===== src/rtl/tff_pkg.sv =====
// Shared constants and helpers for the T flip-flop bank and its board-rate divider.
package tff_pkg;

    localparam int MODE_BANK  = 0;
    localparam int MODE_CHAIN = 1;

    // Counter width needed to hold values 0..value-1. Never returns less than 1.
    function automatic int clog2_min1(input int value);
        return (value <= 2) ? 1 : $clog2(value);
    endfunction

endpackage


===== src/rtl/tff_bank_tick_gen.sv =====
// Clock-enable divider: strobes tick once every DIV_COUNT+1 enabled clk cycles.
module tick_gen #(
    parameter int DIV_COUNT = 49_999_999,
    parameter int CNT_W     = 26
) (
    input  logic clk,
    input  logic rst_n,
    input  logic en,
    input  logic clr,
    output logic tick
);

    localparam logic [CNT_W-1:0] TERMINAL = CNT_W'(DIV_COUNT);

    logic [CNT_W-1:0] cnt_q;
    logic [CNT_W-1:0] cnt_d;

    // Decoded from the registered count so tick is glitch-free relative to clk.
    assign tick = en & ~clr & (cnt_q == TERMINAL);

    always_comb begin
        cnt_d = cnt_q;
        if (clr || tick) begin
            cnt_d = '0;
        end else if (en) begin
            cnt_d = cnt_q + CNT_W'(1);
        end
    end

    always_ff @(posedge clk or negedge rst_n) begin
        if (!rst_n) begin
            cnt_q <= '0;
        end else begin
            cnt_q <= cnt_d;
        end
    end

endmodule


===== src/rtl/tff_bank.sv =====
// WIDTH-channel T flip-flop bank stepped by a divided tick; MODE selects independent bits or counter.
// Define TFF_BANK_EDGE_EN to turn each t[i] into a synchronized, edge-latched press request.
module tff_bank
    import tff_pkg::*;
#(
    parameter int WIDTH     = 8,
    parameter int DIV_COUNT = 49_999_999,
    parameter int CNT_W     = clog2_min1(DIV_COUNT + 1),
    parameter int MODE      = MODE_BANK
) (
    input  logic             clk,
    input  logic             rst_n,
    input  logic             en,
    input  logic             clr,
    input  logic [WIDTH-1:0] t,
    output logic [WIDTH-1:0] q,
    output logic [WIDTH-1:0] qb,
    output logic             tick,
    output logic             wrap
);

    logic [WIDTH-1:0] t_eff;
    logic [WIDTH-1:0] tg;
    logic [WIDTH-1:0] q_q;
    logic [WIDTH-1:0] q_d;
    logic             wrap_q;
    logic             wrap_d;
    logic             carry;

    tick_gen #(
        .DIV_COUNT (DIV_COUNT),
        .CNT_W     (CNT_W)
    ) u_tick_gen (
        .clk   (clk),
        .rst_n (rst_n),
        .en    (en),
        .clr   (clr),
        .tick  (tick)
    );

`ifdef TFF_BANK_EDGE_EN
    logic [WIDTH-1:0] sync1_q;
    logic [WIDTH-1:0] sync2_q;
    logic [WIDTH-1:0] prev_q;
    logic [WIDTH-1:0] pending_q;
    logic [WIDTH-1:0] pending_d;
    logic [WIDTH-1:0] rise;

    assign rise  = sync2_q & ~prev_q;
    assign t_eff = pending_q;

    // Only bits actually used by tg are consumed; an edge seen this cycle survives the tick.
    always_comb begin
        pending_d = pending_q | rise;
        if (clr) begin
            pending_d = '0;
        end else if (tick) begin
            pending_d = (pending_q & ~tg) | rise;
        end
    end

    always_ff @(posedge clk or negedge rst_n) begin
        if (!rst_n) begin
            sync1_q   <= '0;
            sync2_q   <= '0;
            prev_q    <= '0;
            pending_q <= '0;
        end else begin
            sync1_q   <= t;
            sync2_q   <= sync1_q;
            prev_q    <= sync2_q;
            pending_q <= pending_d;
        end
    end
`else
    assign t_eff = t;
`endif

    // In chain mode a bit toggles only when every lower bit is already one.
    always_comb begin
        tg    = '0;
        carry = 1'b1;
        for (int i = 0; i < WIDTH; i++) begin
            tg[i] = t_eff[i] & carry;
            carry = carry & q_q[i];
        end
        if (MODE != MODE_CHAIN) begin
            tg = t_eff;
        end
    end

    always_comb begin
        q_d    = q_q;
        wrap_d = 1'b0;
        if (clr) begin
            q_d = '0;
        end else if (tick) begin
            q_d    = q_q ^ tg;
            wrap_d = (MODE == MODE_CHAIN) && (&q_q) && (q_d == '0);
        end
    end

    always_ff @(posedge clk or negedge rst_n) begin
        if (!rst_n) begin
            q_q    <= '0;
            wrap_q <= 1'b0;
        end else begin
            q_q    <= q_d;
            wrap_q <= wrap_d;
        end
    end

    assign q    = q_q;
    assign qb   = ~q_q;
    assign wrap = wrap_q;

endmodule


===== config.mk =====
export PLATFORM = asap7
export DESIGN_NAME = tff_bank
export DESIGN_NICKNAME = d
export VERILOG_FILES = /design/src/rtl/tff_pkg.sv /design/src/rtl/tff_bank_tick_gen.sv /design/src/rtl/tff_bank.sv
export SDC_FILE = /design/constraint.sdc
export NUM_CORES = 1
export LEC_CHECK = 0
export BUFFER_PORTS_ARGS = -buffer_cell BUFx2_ASAP7_75t_R
export CAP_MARGIN = 5
export CORE_MARGIN = 1.5
export CORE_UTILIZATION = 62
export CORNER = BC
export DETAILED_ROUTE_END_ITERATION = 16
export PLACE_DENSITY = 0.86
export SLEW_MARGIN = 25
export SYNTH_ARGS = -nofsm -noshare
export SYNTH_HDL_FRONTEND = slang
export SYNTH_SLANG_ARGS = --single-unit

===== constraint.sdc =====
# times in ps, capacitances in fF
create_clock -name clk -period 425 [get_ports clk]
set_input_delay 0 -clock clk [delete_from_list [all_inputs] [get_ports clk]]
set_output_delay 0 -clock clk [all_outputs]
set_load 1 [all_outputs]

===== asap7_excerpts/config.mk =====
# Excerpt of asap7/config.mk
# A value set with ?= is a default, which the design's own settings replace.
export DONT_USE_CELLS          = *x1p*_ASAP7* *xp*_ASAP7*
export DONT_USE_CELLS          += SDF* ICG*
export IO_PLACER_H             ?= M4
export IO_PLACER_V             ?= M5
export PLACE_DENSITY ?= 0.60
export MIN_ROUTING_LAYER       ?= M2
export MIN_CLK_ROUTING_LAYER   ?= M4
export MAX_ROUTING_LAYER       ?= M7

===== asap7_excerpts/tech.lef =====
# Excerpt of asap7/lef/asap7_tech_1x_201209.lef
LAYER M2
  TYPE ROUTING ;
  DIRECTION HORIZONTAL ;
  WIDTH 0.018 ;
  PITCH 0.045 0.036 ;
END M2
LAYER M3
  TYPE ROUTING ;
  DIRECTION VERTICAL ;
  PITCH 0.036 ;
  WIDTH 0.018 ;
END M3
LAYER M4
  TYPE ROUTING ;
  DIRECTION HORIZONTAL ;
  PITCH 0.048 ;
  WIDTH 0.024 ;
END M4
LAYER M5
  TYPE ROUTING ;
  DIRECTION VERTICAL ;
  PITCH 0.048 ;
  WIDTH 0.024 ;
END M5
LAYER M6
  TYPE ROUTING ;
  DIRECTION HORIZONTAL ;
  PITCH 0.064 ;
  WIDTH 0.032 ;
END M6
LAYER M7
  TYPE ROUTING ;
  DIRECTION VERTICAL ;
  PITCH 0.064 ;
  WIDTH 0.032 ;
  TYPE ROUTING ;
  DIRECTION VERTICAL ;
END M7
# Excerpt of asap7/lef/asap7sc7p5t_28_R_1x_220121a.lef
SITE asap7sc7p5t
  CLASS CORE ;
  SIZE 0.054 BY 0.270 ;
END asap7sc7p5t

===== asap7_excerpts/setRC.tcl =====
# Excerpt of asap7/setRC.tcl
# kohm/um and fF/um, for estimates until the routed wires are extracted.
set_layer_rc -layer M2 -resistance 4.62311E-02 -capacitance 1.84542E-01
set_layer_rc -layer M3 -resistance 3.63251E-02 -capacitance 1.53955E-01
set_layer_rc -layer M4 -resistance 2.03083E-02 -capacitance 1.89434E-01
set_layer_rc -layer M5 -resistance 1.93005E-02 -capacitance 1.71593E-01
set_layer_rc -layer M6 -resistance 1.18619E-02 -capacitance 1.76146E-01
set_layer_rc -layer M7 -resistance 1.25311E-02 -capacitance 1.47030E-01
set_wire_rc -signal -resistance 3.23151E-02 -capacitance 1.73323E-01
set_wire_rc -clock -resistance 5.13971E-02 -capacitance 1.44549E-01

===== asap7_excerpts/cells.lib =====
/* An excerpt, not the whole library; the values are those that the flow read. It holds, for a
   selection of cell families, the type with the most instances after synthesis (run 1). It also
   covers part of the worst setup path after layout (run 1). Delay tables are given for some arcs of
   that path, cut to the rows and columns near its slews and loads. Where several tables fit an
   arc's edges, the slowest sets its delay; tables that set no delay on this path are left out.
   Units and nominal conditions, the same in each file, are given once. Everything else is left out.
   */
/* asap7/lib/NLDM/asap7sc7p5t_INVBUF_RVT_FF_nldm_220122.lib.gz */
library (asap7sc7p5t_INVBUF_RVT_FF_nldm_211120) {
  delay_model : table_lookup;
  capacitive_load_unit (1,ff);
  leakage_power_unit : "1pW";
  time_unit : "1ps";
  voltage_unit : "1V";
  nom_temperature : 0;
  nom_voltage : 0.77;
  operating_conditions (PVT_0P77V_0C) {
    process : 1;
    temperature : 0;
    voltage : 0.77;
  }
  cell (INVx1_ASAP7_75t_R) {
    area : 0.04374;
    leakage_power () {
      value : 32.6162;
    }
    pin (Y) {
      direction : output;
      function : "!A";
    }
    pin (A) {
      direction : input;
      capacitance : 0.683716;
    }
  }
}
/* asap7/lib/NLDM/asap7sc7p5t_OA_RVT_FF_nldm_211120.lib.gz */
library (asap7sc7p5t_OA_RVT_FF_nldm_211120) {
  lu_table_template (delay_template_7x7_x1) {
    variable_1 : input_net_transition;
    variable_2 : total_output_net_capacitance;
  }
  cell (OA211x2_ASAP7_75t_R) {
    area : 0.11664;
    pin (Y) {
      direction : output;
      function : "(A1 * B * C) + (A2 * B * C)";
      timing () {
        related_pin : "C";
        timing_sense : positive_unate;
        timing_type : combinational;
        when : "(A1 * A2 * B)";
        cell_fall (delay_template_7x7_x1) {
          index_1 ("20, 40, 80");
          index_2 ("1.44, 2.88");
          values ( \
            "31.9513, 34.8739", \
            "39.046, 41.9706", \
            "51.105, 54.2167" \
          );
        }
      }
    }
    pin (A1) {
      direction : input;
      capacitance : 0.541166;
    }
    pin (A2) {
      direction : input;
      capacitance : 0.570419;
    }
    pin (B) {
      direction : input;
      capacitance : 0.437017;
    }
    pin (C) {
      direction : input;
      capacitance : 0.447261;
    }
  }
  cell (OA21x2_ASAP7_75t_R) {
    area : 0.10206;
    pin (Y) {
      direction : output;
      function : "(A1 * B) + (A2 * B)";
      timing () {
        related_pin : "A2";
        timing_sense : positive_unate;
        timing_type : combinational;
        cell_fall (delay_template_7x7_x1) {
          index_1 ("10, 20, 40");
          index_2 ("11.52, 23.04, 46.08");
          values ( \
            "32.0861, 45.7278, 72.5619", \
            "35.063, 48.6815, 75.5031", \
            "40.0696, 53.6931, 80.4713" \
          );
        }
      }
    }
    pin (A1) {
      direction : input;
      capacitance : 0.618357;
    }
    pin (A2) {
      direction : input;
      capacitance : 0.64849;
    }
    pin (B) {
      direction : input;
      capacitance : 0.636321;
    }
  }
}
/* asap7/lib/NLDM/asap7sc7p5t_SIMPLE_RVT_FF_nldm_211120.lib.gz */
library (asap7sc7p5t_SIMPLE_RVT_FF_nldm_250407) {
  lu_table_template (delay_template_7x7) {
    variable_1 : input_net_transition;
    variable_2 : total_output_net_capacitance;
  }
  cell (AND2x2_ASAP7_75t_R) {
    area : 0.08748;
    cell_leakage_power : 91.3895;
    leakage_power () {
      value : 91.3895;
    }
    pin (Y) {
      direction : output;
      function : "(A * B)";
    }
    pin (A) {
      direction : input;
      capacitance : 0.565527;
    }
    pin (B) {
      direction : input;
      capacitance : 0.577011;
    }
  }
  cell (OR3x1_ASAP7_75t_R) {
    area : 0.08748;
    cell_leakage_power : 72.8067;
    leakage_power () {
      value : 72.8067;
    }
    pin (Y) {
      direction : output;
      function : "(A) + (B) + (C)";
    }
    pin (A) {
      direction : input;
      capacitance : 0.653695;
    }
    pin (B) {
      direction : input;
      capacitance : 0.613187;
    }
    pin (C) {
      direction : input;
      capacitance : 0.646268;
    }
  }
  cell (OR4x1_ASAP7_75t_R) {
    area : 0.10206;
    pin (Y) {
      direction : output;
      function : "(A) + (B) + (C) + (D)";
      timing () {
        related_pin : "B";
        timing_sense : positive_unate;
        timing_type : combinational;
        cell_fall (delay_template_7x7) {
          index_1 ("20, 40, 80");
          index_2 ("1.44, 2.88, 5.76");
          values ( \
            "29.6945, 34.3977, 42.3257", \
            "33.656, 38.4304, 46.4657", \
            "39.7957, 44.6894, 52.8877" \
          );
        }
      }
    }
    pin (A) {
      direction : input;
      capacitance : 0.65693;
    }
    pin (B) {
      direction : input;
      capacitance : 0.613645;
    }
    pin (C) {
      direction : input;
      capacitance : 0.612334;
    }
    pin (D) {
      direction : input;
      capacitance : 0.630443;
    }
  }
  cell (XOR2x2_ASAP7_75t_R) {
    area : 0.16038;
    cell_leakage_power : 157.72;
    leakage_power () {
      value : 157.72;
    }
    pin (Y) {
      direction : output;
      function : "(A * !B) + (!A * B)";
    }
    pin (A) {
      direction : input;
      capacitance : 0.995826;
    }
    pin (B) {
      direction : input;
      capacitance : 1.08174;
    }
  }
}
/* asap7/lib/NLDM/asap7sc7p5t_SEQ_RVT_FF_nldm_220123.lib */
library (asap7sc7p5t_SEQ_RVT_FF_nldm_220123) {
  lu_table_template (delay_template_7x7) {
    variable_1 : input_net_transition;
    variable_2 : total_output_net_capacitance;
  }
  cell (DFFASRHQNx1_ASAP7_75t_R) {
    area : 0.37908;
    leakage_power () {
      value : 190.671;
    }
    pin (QN) {
      direction : output;
      function : "IQN";
      timing () {
        related_pin : "CLK";
        timing_sense : non_unate;
        timing_type : rising_edge;
        cell_fall (delay_template_7x7) {
          index_1 ("10, 20, 40");
          index_2 ("1.44, 2.88, 5.76");
          values ( \
            "41.9779, 48.2945, 57.9249", \
            "44.7739, 51.0991, 60.73", \
            "48.9207, 55.2367, 64.8754" \
          );
        }
      }
    }
    pin (CLK) {
      direction : input;
      capacitance : 0.503152;
    }
    pin (D) {
      direction : input;
      capacitance : 0.623429;
    }
    pin (RESETN) {
      direction : input;
      capacitance : 0.802909;
    }
    pin (SETN) {
      direction : input;
      capacitance : 1.16446;
    }
    ff (IQN,IQNN) {
      clear : "!SETN";
      clocked_on : "CLK";
      next_state : "!D";
      preset : "!RESETN";
    }
  }
}

# The excerpt's cells in the synthesized netlist (run 1)
synth_cell_usage:
  columns: ["cell", "count", "total_area_um2"]
  rows:
  - ["DFFASRHQNx1", 34, 12.889]
  - ["INVx1", 19, 0.831]
  - ["AND2x2", 14, 1.225]
  - ["OR3x1", 14, 1.225]
  - ["OR4x1", 13, 1.327]
  - ["XOR2x2", 12, 1.925]
  - ["OA21x2", 9, 0.919]
  - ["OA211x2", 2, 0.233]
  - ["other types (15)", 77, 8.617]
  - ["total", 194, 29.189]

# Slew, load and delay along the final worst setup path (run 1)
# Loads are pin plus wire capacitance. Wire resistance can move a delay away from a plain table lookup.
layout_path_start:
  path_kind: "register to register"
  launch_clock_arrival_ps: 36.7
layout_path_arcs:
  columns: ["cell", "pins", "edge_in_out", "input_wire_delay_ps", "in_slew_ps", "fanout", "load_cap_fF", "arc_delay_ps", "t_out_ps"]
  rows:
  - ["DFFASRHQNx1", "CLK to QN", "rise to fall", 0.0, 20.9, 4, 3.76, 54.0, 90.7]
  - ["OR4x1", "B to Y", "fall to fall", 0.5, 32.3, 5, 3.69, 38.9, 130.1]
  - ["OR2x2", "A to Y", "fall to fall", 0.4, 26.1, 8, 6.92, 28.7, 159.2]
  - ["OR2x2", "A to Y", "fall to fall", 1.1, 23.0, 9, 11.26, 32.7, 193.0]
  - ["OA21x2", "A2 to Y", "fall to fall", 2.5, 35.5, 26, 19.04, 45.8, 241.3]
  - ["OA211x2", "C to Y", "fall to fall", 4.3, 57.3, 1, 0.75, 42.8, 288.4]
layout_capture:
  t_arrival_ps: 288.4
  t_required_ps: 458.6
  setup_slack_ps: 170.2

==> results of run 1 <==
worst paths after layout:
| check | from | endpoint | slack [ps] | depth (start not counted) |
|---|---|---|---|---|
| max | u_tick_gen.cnt_q[3]$_DFFE_PN0P_ | u_tick_gen.cnt_q[8]$_DFFE_PN0P_ | 170 | 5 |
| min | rst_n | u_tick_gen.cnt_q[14]$_DFFE_PN0P_ | 10 | 4 |
| max reg2reg | u_tick_gen.cnt_q[3]$_DFFE_PN0P_ | u_tick_gen.cnt_q[8]$_DFFE_PN0P_ | 170 | 5 |
| min reg2reg | u_tick_gen.cnt_q[5]$_DFFE_PN0P_ | u_tick_gen.cnt_q[5]$_DFFE_PN0P_ | 52 | 2 |
| max in group asynchronous | rst_n | u_tick_gen.cnt_q[24]$_DFFE_PN0P_ | 389 | 4 |
| min in group clk | clr | q[1]$_DFFE_PN0P_ | 10 | 4 |
logic make-up after synthesis:
group	count (synthesis)	share of synthesized area
simple gates	91	0.296
xor+xnor	13	0.0714
buf+inv	28	0.0609
compound gates	26	0.127
other cells	2	0.00300
flops	34	0.442
area by class of cell:
cell class,instances,area [sq um],area share
multi-input combinational,130,14.4,0.402
sequential,34,12.9,0.359
timing repair buffer,55,4.01,0.112
tie,35,1.53,0.0426
tap,48,1.40,0.0389
clock buffer,8,0.846,0.0235
inverter,19,0.831,0.0231
report_power, final:
| group | internal [W] | switching (W) |
|---|---|---|
| combinational | 0.00000726 | 0.0000119 |
| clock | 0.0000451 | 0.0000391 |
| sequential | 0.0000668 | 0.00000135 |
layer usage:
layer,GRT usage,up-vias,part of all wire
M1,-,824,-
M4,0.0203,33,0.11
M7,0,-,0
M5,0.0282,0,0.047
M2,0.164,1261,0.31
M3,0.175,203,0.53
M6,0,0,0
through the flow:
stage          power [W]  cell area, sq um  worst slack [ps]  hold WS, ps  utilization
5_1_grt         0.000177              35.9               168         10.6        0.815
6_report        0.000172              35.9               170         9.98        0.815
4_1_cts         0.000171              35.9               179        0.905        0.813
3_5_place_dp   0.0000853              33.1               182         21.9        0.751
3_3_place_gp   0.0000851              33.1               184         21.6        0.751
2_1_floorplan  0.0000807              30.6               208        -16.9            -
registers in the layout (all words and copies together), names as in the netlist:
signal            cells
q                     8
u_tick_gen.cnt_q     26
critical path: cells and delay by family, from the launching register on:
family	cells	cell delay (ps)
compound gates	2	89
flops	1	54
simple gates	3	100
layout by cell type (no fill, tap or decap):
master | synthesis | routed
AND2x2 | 14 | 14
AND4x1 | 10 | 10
OR4x1 | 13 | 13
OA31x2 | 8 | 8
OR3x1 | 14 | 14
NAND2x1 | 6 | 6
TIELOx1 | 1 | 1
NOR2x1 | 3 | 3
TIEHIx1 | 1 | 34
OR5x1 | 8 | 8
AND5x1 | 1 | 1
INVx1 | 19 | 19
AND3x1 | 12 | 12
BUFx8 | 0 | 1
BUFx2 | 5 | 61
OA21x2 | 9 | 9
OR2x2 | 9 | 9
DFFASRHQNx1 | 34 | 34
XNOR2x2 | 1 | 1
NAND3x1 | 1 | 1
OAI21x1 | 7 | 7
BUFx12 | 0 | 1
OA211x2 | 2 | 2
XOR2x2 | 12 | 12
==> results.yml, run 1 <==
routing:
  wl_um: 633
  drt-initial-drc-count: 46
  drt-m2-wl_um: 195
  first_pass_iters: 4
  wl_m3_um: 337
  wl_per_cell_um: 1.92
  routed-wl-m4_um: 69
  drc_errors: 0
  ant_nets: 0
  via_count: 2321
  via_per_inst: 7.05
critical_path:
  crit_fanout: 26
  cp_slowest_cell: "DFFASRHQNx1"
  critPathArrivalTime_ps: 288
  crit_top_cell: "OR2x2"
  setup.worst_path.class: "flop to flop"
  end_kind: "flop"
  cp.required_ps: 459
  slowest_delay_ps: 54
  start_kind: "flop"
  cp_cell_sequence: "OR4x1, OR2x2, OR2x2, OA21x2, OA211x2"
clock_tree:
  cts_sinks: 34
  root_buffer: "BUFx2"
  numCtsBuffers: 5
  insertion_delay_ps: 38
  post_cts.repair.setup_buffers: 0
  cts_tree: "built"
  post_cts_resized: 0
  clkTransAtPathRegs_ps: 23
  clk_path_buf_depth: 2
  cts_hold_buf: 26
  h-tree-depth: 2
timing:
  finalCriticalPeriod_ps: 255
  rsz0062_at_grt: "no"
  finalClockSkew_ps: 4.03
  finalHoldViolCount: 0
  slew_headroom: 0.656
  drv_slew: 0
  clock.fmax_mhz: 3920
  worst_pin_slew_ps: 110
  finalSetupTns_ps: 0
  finalSetupViolCount: 0
  fin_crit_sh: 0.600
synth:
  yosysWarnings: 1
  synth_top_cells_by_count: "DFFASRHQNx1, INVx1, AND2x2, OR3x1, OR4x1"
  yosys.area.top_type_share: 0.442
  synth_cells: 194
  synth-main-ff-cell: "DFFASRHQNx1"
  ys_ff_latch: 34
  avgSynthCellArea_sq_um: 0.150
  ys_async_sr_fraction: 1.00
  netlist_area_sq_um: 29.2
  synth.area.top_cells: "DFFASRHQNx1, XOR2x2, OA31x2"
  yosysSeqAreaShare: 0.442
  synth.distinct_cells: 23
  yosys.area.top_type: "DFFASRHQNx1"
  yosysMostFrequentCell: "DFFASRHQNx1"
global_routing:
  grt_pass1_wl_um: 1020
  gr-total-overflow: 0
  grt_pass1_vias: 2142
  grt_max_degree: 35
  groute.usage.overall: 0.0802
power_and_ir_drop:
  vdd_ir_drop_max_uv: 1070
  power_density_mw_per_mm2: 4770
  leakagePower_nw: 17.5
worst_hold_path:
  hold_class: "input port to async pin"
die:
  initial_core_util: 0.662
  dieWidth_um: 9.86
  rows: 24
  die_h_um: 9.86
  die_area_sq_um: 97.2
  ioPinCount: 30
  core-area_sq_um: 44.1
place:
  gp_congestion: 0.530
  portBuffers: 28
  hpwl_um: 408
  dpl.cell_count: 294
run:
  cap_viol_max_count: 0
status:
  status: "complete, no violations"
layout:
  fillers: 211
  area_delta_synth_final_pct: 23.1
  n_antenna_cell: 0
  instances_no_fill: 329
  fin_nets: 292
  drive_gt1_frac: 0.420
No activity file was read; power rests on OpenSTA's default activity.
==> inputs of run 2 (changes only) <==
--- a/config.mk
+++ b/config.mk
@@ -5,13 +5,14 @@
 export SDC_FILE = /design/constraint.sdc
 export NUM_CORES = 1
 export LEC_CHECK = 0
+export ABC_AREA = 1
 export BUFFER_PORTS_ARGS = -buffer_cell BUFx2_ASAP7_75t_R
 export CAP_MARGIN = 5
 export CORE_MARGIN = 1.5
-export CORE_UTILIZATION = 62
+export CORE_UTILIZATION = 54
 export CORNER = BC
 export DETAILED_ROUTE_END_ITERATION = 16
-export PLACE_DENSITY = 0.86
+export PLACE_DENSITY = 0.79
 export SLEW_MARGIN = 25
 export SYNTH_ARGS = -nofsm -noshare
 export SYNTH_HDL_FRONTEND = slang
==> constraint.sdc (replaced) <==
# times in ps, capacitances in fF
create_clock -name clk -period 225 [get_ports clk]
set_input_delay 0 -clock clk [delete_from_list [all_inputs] [get_ports clk]]
set_output_delay 0 -clock clk [all_outputs]
set_load 1 [all_outputs]
==> results.yml, run 2 <==
synth:
  synth_comb_area_leader: "simple AND/OR/NAND/NOR gates"
  netlist_area_sq_um: 37.2
  ys_async_sr_fraction: 1.00
  yosysMostFrequentCell: "NAND2x1"
  synth_compound_area_frac: 0.0918
  synth.distinct_cells: 31
  synth.area.top_cells: "DFFASRHQNx1, NAND2x1, NOR2x1"
  yosysSeqAreaShare: 0.347
  synthSimpleGateAreaFrac: 0.456
  yosys.area.top_type_share: 0.347
  synth_fa_ha_area_frac: 0
  ys_ff_latch: 34
  synth_top_cells_by_count: "NAND2x1, NOR2x1, DFFASRHQNx1"
  yosysWarnings: 1
  avgSynthCellArea_sq_um: 0.137
  synth_cells: 272
  yosys.area.top_type: "DFFASRHQNx1"
  synth-xor-area-share: 0.0345
  synth-main-ff-cell: "DFFASRHQNx1"
layout:
  largest_reg_flops: 26
  n_antenna_cell: 0
  fin_nets: 386
  area_delta_synth_final_pct: 21.5
  regMostFlops: "u_tick_gen.cnt_q"
  final_cell_mix: "BUFx2, NAND2x1, NOR2x1, DFFASRHQNx1, TIEHIx1"
  drive_gt1_frac: 0.341
  final_common_cell: "BUFx2"
  final_cell_area_sq_um: 45.2
  instances_no_fill: 435
place:
  gp_congestion: 0.519
  post_dp_cell_area_sq_um: 42.6
  hpwl_um: 512
  portBuffers: 28
  preCtsSetupSlack_ps: 20.9
  dpl.cell_count: 401
clock_tree:
  numCtsBuffers: 5
  post_cts.repair.setup_buffers: 0
  h-tree-depth: 2
  clk_path_buf_depth: 2
  post_cts_resized: 0
  cts_tree: "built"
  root_buffer: "BUFx2"
  clkTransAtPathRegs_ps: 26
  insertion_delay_ps: 39
  cts_sinks: 34
worst_hold_path:
  hold_class: "input port to flop"
power_and_ir_drop:
  vdd_ir_drop_max_uv: 2350
  p_sw_frac: 0.368
  combPwrFrac: 0.269
  seqPwrFrac: 0.386
  p_int_w: 0.000252
  leakagePower_nw: 22.8
  power_switching_w: 0.000147
  power_density_mw_per_mm2: 8840
  pwr-share-clk: 0.345
global_routing:
  grt_pass1_wl_um: 1070
  groute.usage.overall: 0.0664
  grt_pass1_vias: 2416
  gr-total-overflow: 0
  grt_max_degree: 35
critical_path:
  endpoint: "u_tick_gen.cnt_q[8]$_DFFE_PN0P_"
  crit_fanout: 13
  end_kind: "flop"
  r2r_start: "u_tick_gen.cnt_q[4]$_DFFE_PN0P_"
  cp_slowest_cell: "DFFASRHQNx1"
  cp.required_ps: 250
  ff2ff_setup_slack_ps: 14
  start_kind: "flop"
  r2r_cells: 7
  r2r_end: "u_tick_gen.cnt_q[8]$_DFFE_PN0P_"
  worstSetupStartpoint: "u_tick_gen.cnt_q[4]$_DFFE_PN0P_"
  critPathTopFamily: "flip-flops"
  timing.critical_path.depth: 7
  crit_buf_inv: 2
  critPathArrivalTime_ps: 236
  setup.worst_path.class: "flop to flop"
  slowest_delay_ps: 60
  cp_cell_sequence: "NOR2x2, NAND3x1, NOR2x1, AOI21x1, BUFx3, INVx2, AOI211x1"
die:
  initial_core_util: 0.555
  dieWidth_um: 11.3
  die_area_sq_um: 128
  die_h_um: 11.3
  rows: 30
  core-area_sq_um: 66.9
  ioPinCount: 30
timing:
  fin_ws_ps: 14.4
  hold_ws_ps: 3.58
  finalSetupViolCount: 0
  drv_slew: 0
  rsz0062_at_grt: "no"
  finalCriticalPeriod_ps: 211
  finalClockSkew_ps: 3.59
  worst_pin_slew_ps: 125
  slew_headroom: 0.609
  clock.fmax_mhz: 4750
  fin_crit_sh: 0.936
  finalHoldViolCount: 0
  finalSetupTns_ps: 0
routing:
  wl_um: 658
  via_count: 2581
  first_pass_iters: 4
  ant_nets: 0
  wl_per_cell_um: 1.51
  via_per_inst: 5.93
  drc_errors: 0
  drt-initial-drc-count: 92
status:
  status: "complete, no violations"
run:
  cap_viol_max_count: 0
-- run 2: cell type report --
class | count | area [sq um]
Tap cell | 60 | 1.75
Inverter | 30 | 1.44
Tie cell | 35 | 1.53
Multi-Input combinational cell | 200 | 21.7
Sequential cell | 34 | 12.9
Fill cell | 368 | 21.8
Clock buffer | 6 | 0.539
Timing Repair Buffer | 68 | 5.22
Clock inverter | 2 | 0.146
-- run 2: through the flow --
stage,total power [W],utilization
after global routing,0.000413,0.675
final,0.000399,0.675
after detailed placement,0.000253,0.636
after CTS,0.000400,0.673
after global placement,0.000252,0.636
after floorplan,0.000227,-
-- run 2: cells by family (layout without fill, tap and decap cells) --
kind of cell | count (synthesis) | in the layout
AND/OR/NAND/NOR | 163 | 163
buffers and inverters | 36 | 106
XOR/XNOR | 8 | 8
flip-flops | 34 | 34
AO/OA/AOI/OAI | 29 | 29
other | 2 | 35
-- run 2: worst register-to-register path, delay by kind of cell (launching register included) --
kind	cells	stage delay [ps]
AOI/OAI and AO/OA	2	28
and+or+nand+nor	3	58
buffers and inverters	2	50
DFF	1	60
-- run 2: power by group through the flow --
stage | clock [W] | combinational [W] | sequential [W]
final | 0.000138 | 0.000107 | 0.000154
after global routing | 0.000146 | 0.000112 | 0.000155
after CTS | 0.000139 | 0.000107 | 0.000154
after detailed placement | 0 | 0.0000942 | 0.000159
after global placement | 0 | 0.0000934 | 0.000158
after floorplan | 0 | 0.0000687 | 0.000159
-- run 2: how the worst min path moves through the flow --
stage	cells after the start	to	start	slack [ps]
floorplan	0	q[0]$_DFFE_PN0P_	rst_n	-17
global placement	1	u_tick_gen.cnt_q[20]$_DFFE_PN0P_	rst_n	24
detailed placement	1	u_tick_gen.cnt_q[25]$_DFFE_PN0P_	rst_n	24
CTS	5	q[1]$_DFFE_PN0P_	clr	0.5
global route	4	u_tick_gen.cnt_q[19]$_DFFE_PN0P_	en	3
finish	4	u_tick_gen.cnt_q[19]$_DFFE_PN0P_	en	4
-- run 2: metal layers --
metal  track usage  vias to the layer above  wire [um]
M7               0                        -          0
M6               0                        0          0
M5          0.0252                        0         27
M4          0.0164                       28         41
M3           0.139                      119        345
M2           0.141                     1410        244
M1               -                     1024          -
-- run 2: what timing repair did --
item,4_1_cts,5_1_grt
endpoints found under the hold margin,42,6
setup endpoints to repair,0,0
hold buffers,24,2
==> inputs of run 3 (changes only) <==
--- a/config.mk
+++ b/config.mk
@@ -13,6 +13,7 @@
 export CORNER = BC
 export DETAILED_ROUTE_END_ITERATION = 16
 export PLACE_DENSITY = 0.79
+export SETUP_SLACK_MARGIN = 30.0
 export SLEW_MARGIN = 25
 export SYNTH_ARGS = -nofsm -noshare
 export SYNTH_HDL_FRONTEND = slang
==> results.yml, run 3 (synthesized netlist as in run 2, its figures left out) <==
status:
  status: "complete, no violations"
die:
  core-area_sq_um: 66.9
  die_h_um: 11.3
  ioPinCount: 30
  rows: 30
  initial_core_util: 0.555
  dieWidth_um: 11.3
  die_area_sq_um: 128
clock_tree:
  cts_sinks: 34
  numCtsBuffers: 5
  insertion_delay_ps: 39
  h-tree-depth: 2
  clk_path_buf_depth: 2
  clkTransAtPathRegs_ps: 25
  cts_tree: "built"
  root_buffer: "BUFx2"
timing:
  fin_crit_sh: 0.903
  clock.fmax_mhz: 4920
  worst_pin_slew_ps: 119
  finalCriticalPeriod_ps: 203
  finalClockSkew_ps: 3.41
  finalHoldViolCount: 0
  drv_slew: 0
  slew_headroom: 0.628
  finalSetupTns_ps: 0
  rsz0062_at_grt: "yes"
  finalSetupViolCount: 0
power_and_ir_drop:
  vdd_ir_drop_max_uv: 2450
  power_density_mw_per_mm2: 8590
  leakagePower_nw: 25.5
run:
  cap_viol_max_count: 0
global_routing:
  grt_pass1_wl_um: 1110
  gr-total-overflow: 0
  grt_pass1_vias: 2467
  groute.usage.overall: 0.0686
  grt_max_degree: 35
place:
  hpwl_um: 512
  post_dp_cell_area_sq_um: 42.6
  portBuffers: 28
  gp_congestion: 0.519
  dpl.cell_count: 401
routing:
  wl_m3_um: 360
  routed-wl-m4_um: 60
  via_count: 2673
  drc_errors: 0
  ant_nets: 0
  wl_per_cell_um: 1.54
  drt-initial-drc-count: 61
  drt-m2-wl_um: 244
  first_pass_iters: 4
  wl_um: 697
  via_per_inst: 5.90
layout:
  regMostFlops: "u_tick_gen.cnt_q"
  final_core_util: 0.704
  final_cell_mix: "BUFx2, NAND2x1, NOR2x1, DFFASRHQNx1, TIEHIx1"
  area_delta_synth_final_pct: 26.8
  fin_nets: 404
  final_cell_area_sq_um: 47.1
  fillers: 355
  final_common_cell: "BUFx2"
  drive_gt1_frac: 0.374
  largest_reg_flops: 26
  n_antenna_cell: 0
  instances_no_fill: 453
  regArea_sq_um: 12.9
  multi_input_area_sq_um: 21.8
critical_path:
  end_kind: "flop"
  start_kind: "flop"
  crit_fanout: 7
  setup.worst_path.class: "flop to flop"
  cp.required_ps: 252
  critPathArrivalTime_ps: 230
worst_hold_path:
  hold_class: "input port to flop"
run 3: final timing paths:
path / start / endpoint / slack (ps) / cells past startpoint
max: u_tick_gen.cnt_q[3]$_DFFE_PN0P_ / u_tick_gen.cnt_q[11]$_DFFE_PN0P_ / 22 / 7
min: clr / q[2]$_DFFE_PN0P_ / 2 / 5
max reg2reg: u_tick_gen.cnt_q[3]$_DFFE_PN0P_ / u_tick_gen.cnt_q[11]$_DFFE_PN0P_ / 22 / 7
min reg2reg: u_tick_gen.cnt_q[25]$_DFFE_PN0P_ / u_tick_gen.cnt_q[25]$_DFFE_PN0P_ / 52 / 3
max in group asynchronous: rst_n / q[6]$_DFFE_PN0P_ / 187 / 4
min in group asynchronous: rst_n / u_tick_gen.cnt_q[17]$_DFFE_PN0P_ / 9 / 4
run 3: stage by stage:
step	worst slack [ps]	hold WS, ps	total power, W
4_1_cts	26.7	0.550	0.000404
3_3_place_gp	24.5	24.4	0.000252
2_1_floorplan	35.7	-16.9	0.000227
5_1_grt	16.8	-1.43	0.000420
6_report	21.9	2.04	0.000405
3_5_place_dp	20.9	23.9	0.000253
run 3: routing by layer:
metal  part of all wire  vias to the layer above  global-route usage
M1                    -                     1060                   -
M2                 0.35                     1431               0.142
M7                    0                        -                   0
M3                 0.52                      152               0.148
M6                    0                        0                   0
M4                0.086                       30              0.0164
M5                0.046                        0              0.0256
run 3: what timing repair did:
action,CTS,global route
gates cloned,0,3
setup endpoints to repair,24,27
setup buffers,11,5
gates resized for setup,5,6
endpoints found under the hold margin,42,1
pin swaps,7,10
hold buffers,24,1
run 3: layout make-up:
cell class	count	share of cell area
Tap cell	60	0.0371
Sequential cell	34	0.274
Multi-Input combinational cell	200	0.462
Clock buffer	6	0.0114
Tie cell	35	0.0325
Clock inverter	2	0.00309
Timing Repair Buffer	86	0.149
Inverter	30	0.0312
run 3: where the power goes:
group | internal, W | switching (W) | total (W)
Combinational | 0.0000575 | 0.0000566 | 0.000114
Sequential | 0.000145 | 0.00000885 | 0.000154
Clock | 0.0000548 | 0.0000823 | 0.000137
Total | 0.000257 | 0.000148 | 0.000405
run 3: worst max-delay path: stages, from the launching register on:
cell         delay, ps
DFFASRHQNx1         56
NOR2x1              22
NAND3x1             20
NOR2x1              15
AOI21x1             25
BUFx6f              22
AND2x4              16
AND2x4              12
